--- config.mk ---
export PLATFORM = asap7
export DESIGN_NAME = riscv_store_ctrl
export DESIGN_NICKNAME = d
export VERILOG_FILES = /design/src/rtl/riscv_store_ctrl.sv
export SDC_FILE = /design/constraint.sdc
export NUM_CORES = 1
export LEC_CHECK = 0
export ABC_AREA = 1
export CORE_MARGIN = 1.2
export CORE_UTILIZATION = 55
export CORNER = TC
export DETAILED_ROUTE_END_ITERATION = 8
export DONT_BUFFER_PORTS = 1
export PLACE_DENSITY_LB_ADDON = 0.15
export SLEW_MARGIN = 20
export SYNTH_ARGS = -nofsm -noshare
export SYNTH_HDL_FRONTEND = slang
export SYNTH_SLANG_ARGS = --single-unit
--- constraint.sdc ---
# times in ps, capacitances in fF
create_clock -name clk -period 500 [get_ports clk]
set_input_delay 25 -clock clk [delete_from_list [all_inputs] [get_ports clk]]
set_output_delay 25 -clock clk [all_outputs]
set_load 1 [all_outputs]
--- src/rtl/riscv_store_ctrl.sv ---
`default_nettype none
// ============================================================================
// Module   : riscv_store_ctrl
// Brief    : Masks, lane-aligns and strobes EX/MEM store data onto the data
//            memory write bus, splitting word-crossing stores into two beats.
// Revision : 1.0  initial release
// ============================================================================
module riscv_store_ctrl #(
    parameter int WORD_LENGTH = 32,
    parameter bit SPLIT_EN    = 1'b1
) (
    input  logic                   clk,
    input  logic                   rst,
    input  logic                   req_valid,
    output logic                   req_ready,
    input  logic [WORD_LENGTH-1:0] req_addr,
    input  logic [WORD_LENGTH-1:0] req_data,
    input  logic [1:0]             req_mask_sel,
    output logic                   mem_valid,
    input  logic                   mem_ready,
    output logic [WORD_LENGTH-1:0] mem_addr,
    output logic [WORD_LENGTH-1:0] mem_wdata,
    output logic [3:0]             mem_wstrb,
    output logic                   done,
    output logic                   misalign_err,
    output logic                   stall
);

    localparam logic [1:0] MASK_B = 2'b00;
    localparam logic [1:0] MASK_H = 2'b01;
    localparam logic [1:0] MASK_X = 2'b10;
    localparam logic [WORD_LENGTH-1:0] C_WORD_BYTES = WORD_LENGTH'(4);

    typedef enum logic [1:0] {
        IDLE  = 2'd0,
        BEAT0 = 2'd1,
        BEAT1 = 2'd2,
        ERR   = 2'd3
    } state_t;

    state_t                   r_state;
    logic                     r_mem_valid;
    logic [WORD_LENGTH-1:0]   r_mem_addr;
    logic [WORD_LENGTH-1:0]   r_mem_wdata;
    logic [3:0]               r_mem_wstrb;
    logic                     r_done;
    logic                     r_misalign_err;
    logic                     r_split;
    logic [WORD_LENGTH-1:0]   r_b1_data;
    logic [3:0]               r_b1_strb;

    logic                     w_sel_bad;
    logic [WORD_LENGTH-1:0]   w_masked;
    logic [3:0]               w_bytes_mask;
    logic [2*WORD_LENGTH-1:0] w_shifted;
    logic [7:0]               w_strobe;
    logic                     w_split;

    always_comb begin
        w_sel_bad    = 1'b0;
        w_masked     = req_data;
        w_bytes_mask = 4'b1111;
        case (req_mask_sel)
            MASK_B: begin
                w_masked     = {{(WORD_LENGTH-8){1'b0}}, req_data[7:0]};
                w_bytes_mask = 4'b0001;
            end
            MASK_H: begin
                w_masked     = {{(WORD_LENGTH-16){1'b0}}, req_data[15:0]};
                w_bytes_mask = 4'b0011;
            end
            MASK_X: begin
                w_masked     = req_data;
                w_bytes_mask = 4'b1111;
            end
            default: w_sel_bad = 1'b1;
        endcase
    end

    // Shift into a two-word window; the upper word is the spill-over beat.
    assign w_shifted = {{WORD_LENGTH{1'b0}}, w_masked} << {req_addr[1:0], 3'b000};
    assign w_strobe  = {4'b0000, w_bytes_mask} << req_addr[1:0];
    assign w_split   = |w_strobe[7:4];

    always_ff @(posedge clk or posedge rst) begin
        if (rst) begin
            r_state        <= IDLE;
            r_mem_valid    <= 1'b0;
            r_mem_addr     <= '0;
            r_mem_wdata    <= '0;
            r_mem_wstrb    <= 4'b0000;
            r_done         <= 1'b0;
            r_misalign_err <= 1'b0;
            r_split        <= 1'b0;
            r_b1_data      <= '0;
            r_b1_strb      <= 4'b0000;
        end else begin
            r_done         <= 1'b0;
            r_misalign_err <= 1'b0;
            case (r_state)
                IDLE: begin
                    if (req_valid) begin
                        if (w_sel_bad || (w_split && !SPLIT_EN)) begin
                            r_state <= ERR;
                        end else begin
                            r_state     <= BEAT0;
                            r_mem_valid <= 1'b1;
                            r_mem_addr  <= {req_addr[WORD_LENGTH-1:2], 2'b00};
                            r_mem_wdata <= w_shifted[WORD_LENGTH-1:0];
                            r_mem_wstrb <= w_strobe[3:0];
                            r_split     <= w_split;
                            r_b1_data   <= w_shifted[2*WORD_LENGTH-1:WORD_LENGTH];
                            r_b1_strb   <= w_strobe[7:4];
                        end
                    end
                end
                BEAT0: begin
                    if (mem_ready) begin
                        if (r_split) begin
                            r_state     <= BEAT1;
                            r_mem_addr  <= r_mem_addr + C_WORD_BYTES;
                            r_mem_wdata <= r_b1_data;
                            r_mem_wstrb <= r_b1_strb;
                        end else begin
                            r_state     <= IDLE;
                            r_mem_valid <= 1'b0;
                            r_done      <= 1'b1;
                        end
                    end
                end
                BEAT1: begin
                    if (mem_ready) begin
                        r_state     <= IDLE;
                        r_mem_valid <= 1'b0;
                        r_done      <= 1'b1;
                    end
                end
                ERR: begin
                    r_state        <= IDLE;
                    r_done         <= 1'b1;
                    r_misalign_err <= 1'b1;
                end
                default: r_state <= IDLE;
            endcase
        end
    end

    assign req_ready    = (r_state == IDLE);
    assign stall        = (r_state != IDLE);
    assign mem_valid    = r_mem_valid;
    assign mem_addr     = r_mem_addr;
    assign mem_wdata    = r_mem_wdata;
    assign mem_wstrb    = r_mem_wstrb;
    assign done         = r_done;
    assign misalign_err = r_misalign_err;

endmodule
`default_nettype wire

==> results.ini, run 1 <==
[run_status]
status=finished clean

[synthesis]
ys_seq_area_frac=0.386
synth_top_cell_area_share=0.386
synth.largest_area_cell=DFFASRHQNx1_ASAP7_75t_R
synth_cell_types=34
synth_cell_area_um2=96.1
gate_count_post_synth=735
yosys_most_used_dff=DFFASRHQNx1_ASAP7_75t_R
post_synthesis_async_set_or_reset_flop_share=1.00
post-synth-top-count-cell=INVx1_ASAP7_75t_R
mean_syn_cell_area_um2=0.131
ys_seq_elements=98
synth.yosys.warnings=1
synth.top_cells.by_count=118 x INVx1_ASAP7_75t_R, 109 x NOR2x1_ASAP7_75t_R, 98 x DFFASRHQNx1_ASAP7_75t_R
netlist_top_cells_area=DFFASRHQNx1_ASAP7_75t_R 39%, NOR2x1_ASAP7_75t_R 9.9%, OAI21x1_ASAP7_75t_R 6.7%

[worst_setup_path]
worst-endpoint-required_ps=550
path_class=flop to flop
rr_startpoint=r_state[1]$_DFFE_PP0P_
crit_path_end_kind=flop
worst-r2r-setup-slack_ps=96
critical_path_arrival_ps=454
crit_path_start_kind=flop
ff2ff_path_depth=10
timing.critical_path.fanout_max=27
timing.rr.end=mem_addr[5]$_DFFE_PP0P_

[grt]
grt_start_max_net_pins=75
first_global_vias=7061
globalRoute.totalOverflow=0
grt_first_pass_wirelength_um=3750
grt_util_all_layers=0.121

[detailed_routing]
drtAntennaViolNets=0
m3_length_um=1160
drc_errors=0
routed_vias_inst=7.12
num_vias=7735
first_iter_violations=204
drt_wl_total_um=2430
first_pass_iters=4
m4RoutedLength_um=345
wire_per_inst_um=2.24
wirelength_m2_um=814

[clock_network]
clock_latency_ps=68
post_cts.repair.setup_buffers=0
tritoncts_num_sinks=98
resized_cells_post_cts=0
cts.clk_slew.worst_paths_ps=31
post_cts_hold_buffer_count=163
clk_path_buf_depth=2
cts_root_buf=BUFx4_ASAP7_75t_R
tritoncts=built
cts-htree-levels=3
cts_inserted_buffers=9

[sta]
fin_skew_ps=4.86
rsz0062_at_grt=false
worst_slew_pin_slew_ps=255
finalHoldWorstSlack_ps=2.34
post-route-min-period_ps=404
setup-violations-final=0
total_count_of_max_transition_violations_in_the_final_report=0
fmax_ghz=2.48
timing.max_slew.rel_slack=0.203
timing.final.hold_violations=0
period_utilisation_layout=0.808
setup-tns-final_ps=0

[layout]
flow.area_growth_from_synthesis_pct=20.0
final_cells=1086
nFillCells=929
final_layout_size_suffix_gt1_frac=0.251
area.sequential_um2=37.1
multi_input_area_um2=50.0
finish.net_count=1055
post-route-util=0.675
stdcell_area_um2=115
num_antenna_cells=0

[placed_design]
dpl.hpwl_um=1720
gp_congestion=0.582
detailed_place.area_um2=101
place_inst=900
io_buffers=0

[floorplanning]
design.portCount=143
die_area_um2=244
floorplan.initialDensity=0.563
fp-row-count=48
fp.coreArea_um2=171
die_width_um=15.6
die_height_um=15.6

[power_and_ir_drop]
irDropWorstVdd_uv=3490
cellLeakagePower_uw=0.0744
pwr_density_cell_nw_per_um2=11300

[worst_hold_path]
hold_path_depth=4
worstHoldEndpoint=mem_wdata[8]$_DFFE_PP0P_
worstHoldStart=req_data[8]
holdCritPathClass=input port to flop

[job]
drv.max_cap_violation_count=0

[how the worst max path moves through the flow]
stage	startpoint	end	slack (ps)	cells past startpoint
detailed placement	r_state[1]$_DFFE_PP0P_	r_b1_data[18]$_DFFE_PP0P_	128	6
global route	r_state[1]$_DFFE_PP0P_	mem_addr[5]$_DFFE_PP0P_	81	10
CTS	r_state[0]$_DFFE_PP0P_	mem_addr[15]$_DFFE_PP0P_	98	9
finish	r_state[1]$_DFFE_PP0P_	mem_addr[5]$_DFFE_PP0P_	96	10
global placement	r_state[1]$_DFFE_PP0P_	mem_wdata[27]$_DFFE_PP0P_	141	8
floorplan	rst	done$_DFF_PP0_	215	1
[report_power, final]
part	leakage, µW	switching [µW]	internal (µW)	total, µW
Sequential	0.0158	90.4	351	441
Clock	0.00213	82.7	52.5	135
Combinational	0.0565	439	293	732
Total	0.0744	612	696	1310
[registers in the layout, summed over array words and instances, names as in the netlist]
signal        cells
misalign_err      1
done              1
r_b1_data        24
mem_valid         1
r_b1_strb         3
mem_wstrb         4
mem_addr         30
r_state           2
mem_wdata        32
[layout by cell type, fill, tap and decap left out, drive strengths merged, types with 40 or more instances in the layout]
master       n
BUF        192
INV        126
NOR2       113
DFFASRHQN   98
TIEHI       98
NAND2       72
OAI21       55
AO21        52
AOI21       40
[cell families (layout without fill, tap and decap cells)]
group | count (synthesis) | count (layout) | share of synthesized area
AND/OR/NAND/NOR | 231 | 231 | 0.221
flip-flops | 98 | 98 | 0.386
buffers and inverters | 161 | 318 | 0.0927
XOR/XNOR | 11 | 11 | 0.0184
AO/OA/AOI/OAI | 232 | 232 | 0.281
other | 2 | 100 | 0.000910
[layout make-up]
cell class,count,share of cell area
Multi-Input combinational cell,474,0.433
Sequential cell,98,0.322
Timing Repair Buffer,181,0.121
Inverter,121,0.0466
Tie cell,100,0.0379
Tap cell,96,0.0243
Clock buffer,11,0.0113
Clock inverter,5,0.00379
[layer usage]
layer | vias to the layer above | GRT usage | part of all wire
M1 | 2802 | - | -
M2 | 4169 | 0.270 | 0.33
M3 | 653 | 0.243 | 0.48
M4 | 111 | 0.0436 | 0.14
M5 | 0 | 0.0334 | 0.046
M6 | 0 | 0 | 0
M7 | - | 0 | 0
[worst max-delay path, stage by stage, from the launching register on]
cell and delay [ps]:
DFFASRHQNx1_ASAP7_75t_R 97, INVx2_ASAP7_75t_R 25, AO21x1_ASAP7_75t_R 39, NOR2x1_ASAP7_75t_R 20, INVx1_ASAP7_75t_R 17, NOR2x2_ASAP7_75t_R 50, BUFx6f_ASAP7_75t_R 53, OAI21x1_ASAP7_75t_R 18
BUFx2_ASAP7_75t_R 23, OAI22x1_ASAP7_75t_R 11, BUFx2_ASAP7_75t_R 22
[metrics by stage]
stage	power [µW]	worst slack [ps]
2_1_floorplan	1020	215
3_3_place_gp	1060	141
3_5_place_dp	1070	128
4_1_cts	1300	97.8
5_1_grt	1360	80.9
6_report	1310	96.2
Note: power is estimated with default switching activity, not from simulation.
==> run 2: changes to the inputs <==
==> constraint.sdc (replaced) <==
# times in ps, capacitances in fF
create_clock -name clk -period 400 [get_ports clk]
set_input_delay 20 -clock clk [delete_from_list [all_inputs] [get_ports clk]]
set_output_delay 20 -clock clk [all_outputs]
set_load 1 [all_outputs]
==> run 2 against run 1 <==
Critical path depth stayed put. Sequential cell count is the same. First-iteration DRC count shrank 25%. Clock-buffer cell count is 2 lower. Via count is 5.2% higher. Setup slack lost 82 ps. Clock skew increased by 2.2 ps. Power rose by 28%. Maximum frequency grew 4.6%. Largest cell class unchanged.
==> results.ini, run 2 (synthesis gave the netlist of run 1 again) <==
[clock_network]
cts.clk_slew.worst_paths_ps=34
post_cts.repair.setup_buffers=0
cts_inserted_buffers=9
tritoncts=built
tritoncts_num_sinks=98
clk_path_buf_depth=2
cts-htree-levels=3
post_cts_hold_buffer_count=186
clock_latency_ps=70
cts_root_buf=BUFx4_ASAP7_75t_R

[detailed_routing]
wirelength_m2_um=852
drt_wl_total_um=2520
m4RoutedLength_um=352
m3_length_um=1200
first_iter_violations=153
drc_errors=0
drtAntennaViolNets=0
first_pass_iters=4
routed_vias_inst=7.00
wire_per_inst_um=2.16
num_vias=8138

[sta]
setup-tns-final_ps=0
rsz0062_at_grt=false
fmax_ghz=2.59
timing.max_slew.rel_slack=0.534
setup-violations-final=0
worst_slew_pin_slew_ps=149
total_count_of_max_transition_violations_in_the_final_report=0
fin_skew_ps=7.06
post-route-min-period_ps=386
timing.final.ws_setup_ps=13.9
period_utilisation_layout=0.965
timing.final.hold_violations=0

[worst_setup_path]
path_cells=INVx2, NOR2x2, NAND2x1, AND2x2, NAND2x1, BUFx3, AOI22x1, BUFx2, OAI21x1, BUFx2
timing.rr.end=mem_addr[21]$_DFFE_PP0P_
cpMaxStageDelayCell=DFFASRHQNx1_ASAP7_75t_R
worst-endpoint-required_ps=451
critical_path_arrival_ps=437
path_class=flop to flop
ff2ff_path_depth=10
critical_path.top_delay_family=buffers and inverters
timing.critical_path.fanout_max=13
cp_slowest_stage_delay_ps=99
rr_startpoint=r_state[1]$_DFFE_PP0P_
crit_path_end_kind=flop
crit_path_start_kind=flop
critical_path.n_buffers_inverters=4
worst-r2r-setup-slack_ps=14

[layout]
nFillCells=850
layout.cells.most_common=BUFx2_ASAP7_75t_R
final_layout_size_suffix_gt1_frac=0.305
number_of_flip_flops_under_the_largest_register_name=32
num_antenna_cells=0
most_used_cells_in_the_layout_excluding_fill_and_tap_cells=242 x BUFx2_ASAP7_75t_R, 117 x INVx1_ASAP7_75t_R, 109 x NOR2x1_ASAP7_75t_R
finish.net_count=1132
flow.area_growth_from_synthesis_pct=26.1

[grt]
first_global_vias=7153
grt_first_pass_wirelength_um=3720
globalRoute.totalOverflow=0
grt_util_all_layers=0.119
grt_start_max_net_pins=59

[power_and_ir_drop]
irDropWorstVdd_uv=4260
cellLeakagePower_uw=0.0803
pwr_density_cell_nw_per_um2=13800

[placed_design]
io_buffers=0
gp_congestion=0.596
worst_setup_timing_slack_at_the_placement_stage_ps=48.0
dpl.hpwl_um=1720

[floorplanning]
die_width_um=15.6
design.portCount=143
fp-row-count=48
die_area_um2=244
die_height_um=15.6
fp.coreArea_um2=171
floorplan.initialDensity=0.563

[run_status]
status=finished clean

[worst_hold_path]
holdCritPathClass=input port to flop
worstHoldStart=req_addr[20]
hold_path_depth=5
worstHoldEndpoint=mem_addr[20]$_DFFE_PP0P_

[job]
drv.max_cap_violation_count=0

run 2: metrics by stage:
| stage | cell area (µm²) | hold slack, ps | std cells | power (µW) | utilization |
|---|---|---|---|---|---|
| after global routing | 121 | 0.561 | 1163 | 1740 | 0.710 |
| after floorplan | 100 | 25.6 | 833 | 1270 | - |
| final | 121 | 2.88 | 1163 | 1670 | 0.710 |
| after detailed placement | 101 | 26.8 | 902 | 1350 | 0.592 |
| after CTS | 117 | -22.7 | 1104 | 1660 | 0.684 |
| after global placement | 101 | 26.2 | 902 | 1330 | 0.592 |
run 2: tightest hold or removal path, stage by stage:
cell	delay [ps]
BUFx2_ASAP7_75t_R	16
AOI22x1_ASAP7_75t_R	10
BUFx2_ASAP7_75t_R	18
OAI21x1_ASAP7_75t_R	6
BUFx2_ASAP7_75t_R	17
run 2: area by class of cell:
cell class / count / area, µm² / share of cell area
Clock inverter: 7 / 1.12 / 0.00926
Tie cell: 100 / 4.37 / 0.0361
Inverter: 121 / 5.38 / 0.0444
Clock buffer: 9 / 0.919 / 0.00757
Sequential cell: 98 / 37.1 / 0.306
Tap cell: 96 / 2.80 / 0.0231
Multi-Input combinational cell: 474 / 50.0 / 0.412
Timing Repair Buffer: 258 / 19.5 / 0.161
run 2: worst max path at each step:
stage / start / end / slack, ps / cells past startpoint
CTS: r_state[1]$_DFFE_PP0P_ / mem_addr[14]$_DFFE_PP0P_ / 24 / 10
global route: r_state[1]$_DFFE_PP0P_ / mem_addr[21]$_DFFE_PP0P_ / 9 / 10
detailed placement: r_state[1]$_DFFE_PP0P_ / r_b1_data[18]$_DFFE_PP0P_ / 48 / 6
floorplan: mem_addr[2]$_DFFE_PP0P_ / mem_addr[18]$_DFFE_PP0P_ / 119 / 6
finish: r_state[1]$_DFFE_PP0P_ / mem_addr[21]$_DFFE_PP0P_ / 14 / 10
global placement: r_state[1]$_DFFE_PP0P_ / r_b1_data[18]$_DFFE_PP0P_ / 57 / 6
run 2: per-layer routing:
metal  vias to the layer above  part of all wire  GRT usage
M7                           -                 0          0
M6                           0                 0          0
M5                           0             0.045     0.0416
M4                         110              0.14     0.0412
M3                         716              0.48      0.233
M2                        4356              0.34      0.269
M1                        2956                 -          -
run 2: report_power, final:
group / total (µW) / internal, µW / switching (µW)
Clock: 167 / 52.6 / 115
Combinational: 954 / 396 / 558
Sequential: 552 / 438 / 114
Total: 1670 / 887 / 786
==> run 3: changes to the inputs <==
--- a/config.mk
+++ b/config.mk
@@ -7,7 +7,7 @@
 export LEC_CHECK = 0
 export ABC_AREA = 1
 export CORE_MARGIN = 1.2
-export CORE_UTILIZATION = 55
+export CORE_UTILIZATION = 25
 export CORNER = TC
 export DETAILED_ROUTE_END_ITERATION = 8
 export DONT_BUFFER_PORTS = 1
==> run 3 against run 2 <==
Sequential share of layout area fell by 0.55 points. Critical path type unchanged. Highest routed layer unchanged. Largest cell class unchanged. Core utilization fell by 39 points. Worst hold slack improved by 0.85 ps. Setup slack improved by 13 ps. Critical endpoint is now mem_addr[5]$_DFFE_PP0P_.
==> results.ini, run 3 (synthesis gave the netlist of run 1 again) <==
[detailed_routing]
routed_vias_inst=6.49
drt_wl_total_um=3040
drc_errors=0
first_iter_violations=120
first_pass_iters=3
drtAntennaViolNets=0
num_vias=7909
wire_per_inst_um=2.49

[grt]
first_global_vias=7114
grt_start_max_net_pins=70
grt_first_pass_wirelength_um=4360
grt_util_all_layers=0.0743
globalRoute.totalOverflow=0

[clock_network]
tritoncts=built
clk_path_buf_depth=2
cts_root_buf=BUFx4_ASAP7_75t_R
cts_inserted_buffers=9
clock_latency_ps=72
cts.clk_slew.worst_paths_ps=35
resized_cells_post_cts=0
tritoncts_num_sinks=98
cts-htree-levels=3

[worst_setup_path]
worst-endpoint-required_ps=457
path_class=flop to flop
critical_path.top_delay_family=buffers and inverters
crit_path_start_kind=flop
timing.critical_path.fanout_max=42
critical_path_s_most_frequent_cell=BUFx2_ASAP7_75t_R
cp_slowest_stage_delay_ps=88
cpMaxStageDelayCell=DFFASRHQNx1_ASAP7_75t_R
crit_path_end_kind=flop
critical_path_arrival_ps=430
path_cells=INVx2, AO21x1, NOR2x1, INVx1, NOR2x2, BUFx24, OAI21x1, BUFx2, OAI22x1, BUFx2
critical_path.n_buffers_inverters=5

[sta]
period_utilisation_layout=0.932
setup-violations-final=0
worst_slew_pin_slew_ps=240
timing.final.ws_setup_ps=27.2
fmax_ghz=2.68
fin_skew_ps=6.73
post-route-min-period_ps=373
setup-tns-final_ps=0
total_count_of_max_transition_violations_in_the_final_report=0
timing.max_slew.rel_slack=0.251
timing.final.hold_violations=0
rsz0062_at_grt=false

[floorplanning]
design.portCount=143
die_height_um=22.0
die_area_um2=484
fp.coreArea_um2=380
die_width_um=22.0
fp-row-count=72
floorplan.initialDensity=0.253

[layout]
finish.net_count=1139
final_layout_size_suffix_gt1_frac=0.309
num_antenna_cells=0
most_used_cells_in_the_layout_excluding_fill_and_tap_cells=248 x BUFx2_ASAP7_75t_R, 117 x INVx1_ASAP7_75t_R, 109 x NOR2x1_ASAP7_75t_R
flow.area_growth_from_synthesis_pct=28.5
layout.cells.most_common=BUFx2_ASAP7_75t_R
stdcell_area_um2=124
nFillCells=1939
post-route-util=0.325
number_of_flip_flops_under_the_largest_register_name=32

[power_and_ir_drop]
irDropWorstVdd_uv=3550
cellLeakagePower_uw=0.0816
report.power.total_uw=1710
pwr_density_cell_nw_per_um2=13800

[placed_design]
detailed_place.area_um2=103
worst_setup_timing_slack_at_the_placement_stage_ps=60.9
dpl.hpwl_um=2180
gp_congestion=0.546
io_buffers=0

[job]
drv.max_cap_violation_count=0

[run_status]
status=finished clean

[worst_hold_path]
holdCritPathClass=input port to flop

[run 3: what timing repair did]
item,in CTS,in global routing
setup buffers,0,3
hold endpoints to repair,124,54
endpoints found under the setup margin,0,1
hold buffers,194,54
[run 3: worst min-delay path, delay by kind of cell]
family,cells,cell delay [ps]
buf+inv,2,35
simple gates,1,27
compound gates,2,14
[run 3: final cells by class]
| cell class | instances | area, µm² | share of cell area |
|---|---|---|---|
| Multi-Input combinational cell | 474 | 50.0 | 0.405 |
| Inverter | 121 | 5.38 | 0.0436 |
| Timing Repair Buffer | 265 | 20.3 | 0.165 |
| Tie cell | 100 | 4.37 | 0.0354 |
| Clock inverter | 7 | 1.17 | 0.00944 |
| Clock buffer | 9 | 0.919 | 0.00744 |
| Tap cell | 144 | 4.20 | 0.0340 |
| Sequential cell | 98 | 37.1 | 0.301 |
[run 3: where the power goes]
group | internal [µW] | total, µW | switching [µW]
sequential | 438 | 549 | 111
clock | 52.6 | 174 | 121
combinational | 416 | 986 | 570
[run 3: path summary, 6_finish.rpt]
path                                          from                        end  slack, ps  depth (start not counted)
min                                    req_addr[9]    mem_addr[9]$_DFFE_PP0P_          4                          5
min reg2reg                mem_addr[4]$_DFFE_PP0P_    mem_addr[4]$_DFFE_PP0P_         62                          1
max reg2reg                 r_state[1]$_DFFE_PP0P_    mem_addr[5]$_DFFE_PP0P_         27                         10
min in group asynchronous                      rst    mem_addr[5]$_DFFE_PP0P_          9                          5
max                         r_state[1]$_DFFE_PP0P_    mem_addr[5]$_DFFE_PP0P_         27                         10
max in group asynchronous                      rst  mem_wdata[15]$_DFFE_PP0P_        331                          5
[run 3: per-stage QoR]
stage | hold WS (ps) | instances
6_report | 3.73 | 1218
5_1_grt | 0.217 | 1218
4_1_cts | -29.9 | 1161
3_5_place_dp | 24.1 | 951
3_3_place_gp | 24.4 | 951
2_1_floorplan | 25.6 | 833
[run 3: layer usage]
| layer | part of all wire | vias up | global-route usage | routed length [µm] |
|---|---|---|---|---|
| M7 | 0 | - | 0 | 0 |
| M6 | 0 | 0 | 0 | 0 |
| M5 | 0.026 | 0 | 0.0176 | 80 |
| M4 | 0.083 | 77 | 0.0271 | 252 |
| M3 | 0.51 | 415 | 0.158 | 1560 |
| M2 | 0.38 | 4447 | 0.158 | 1140 |
| M1 | - | 2970 | - | - |
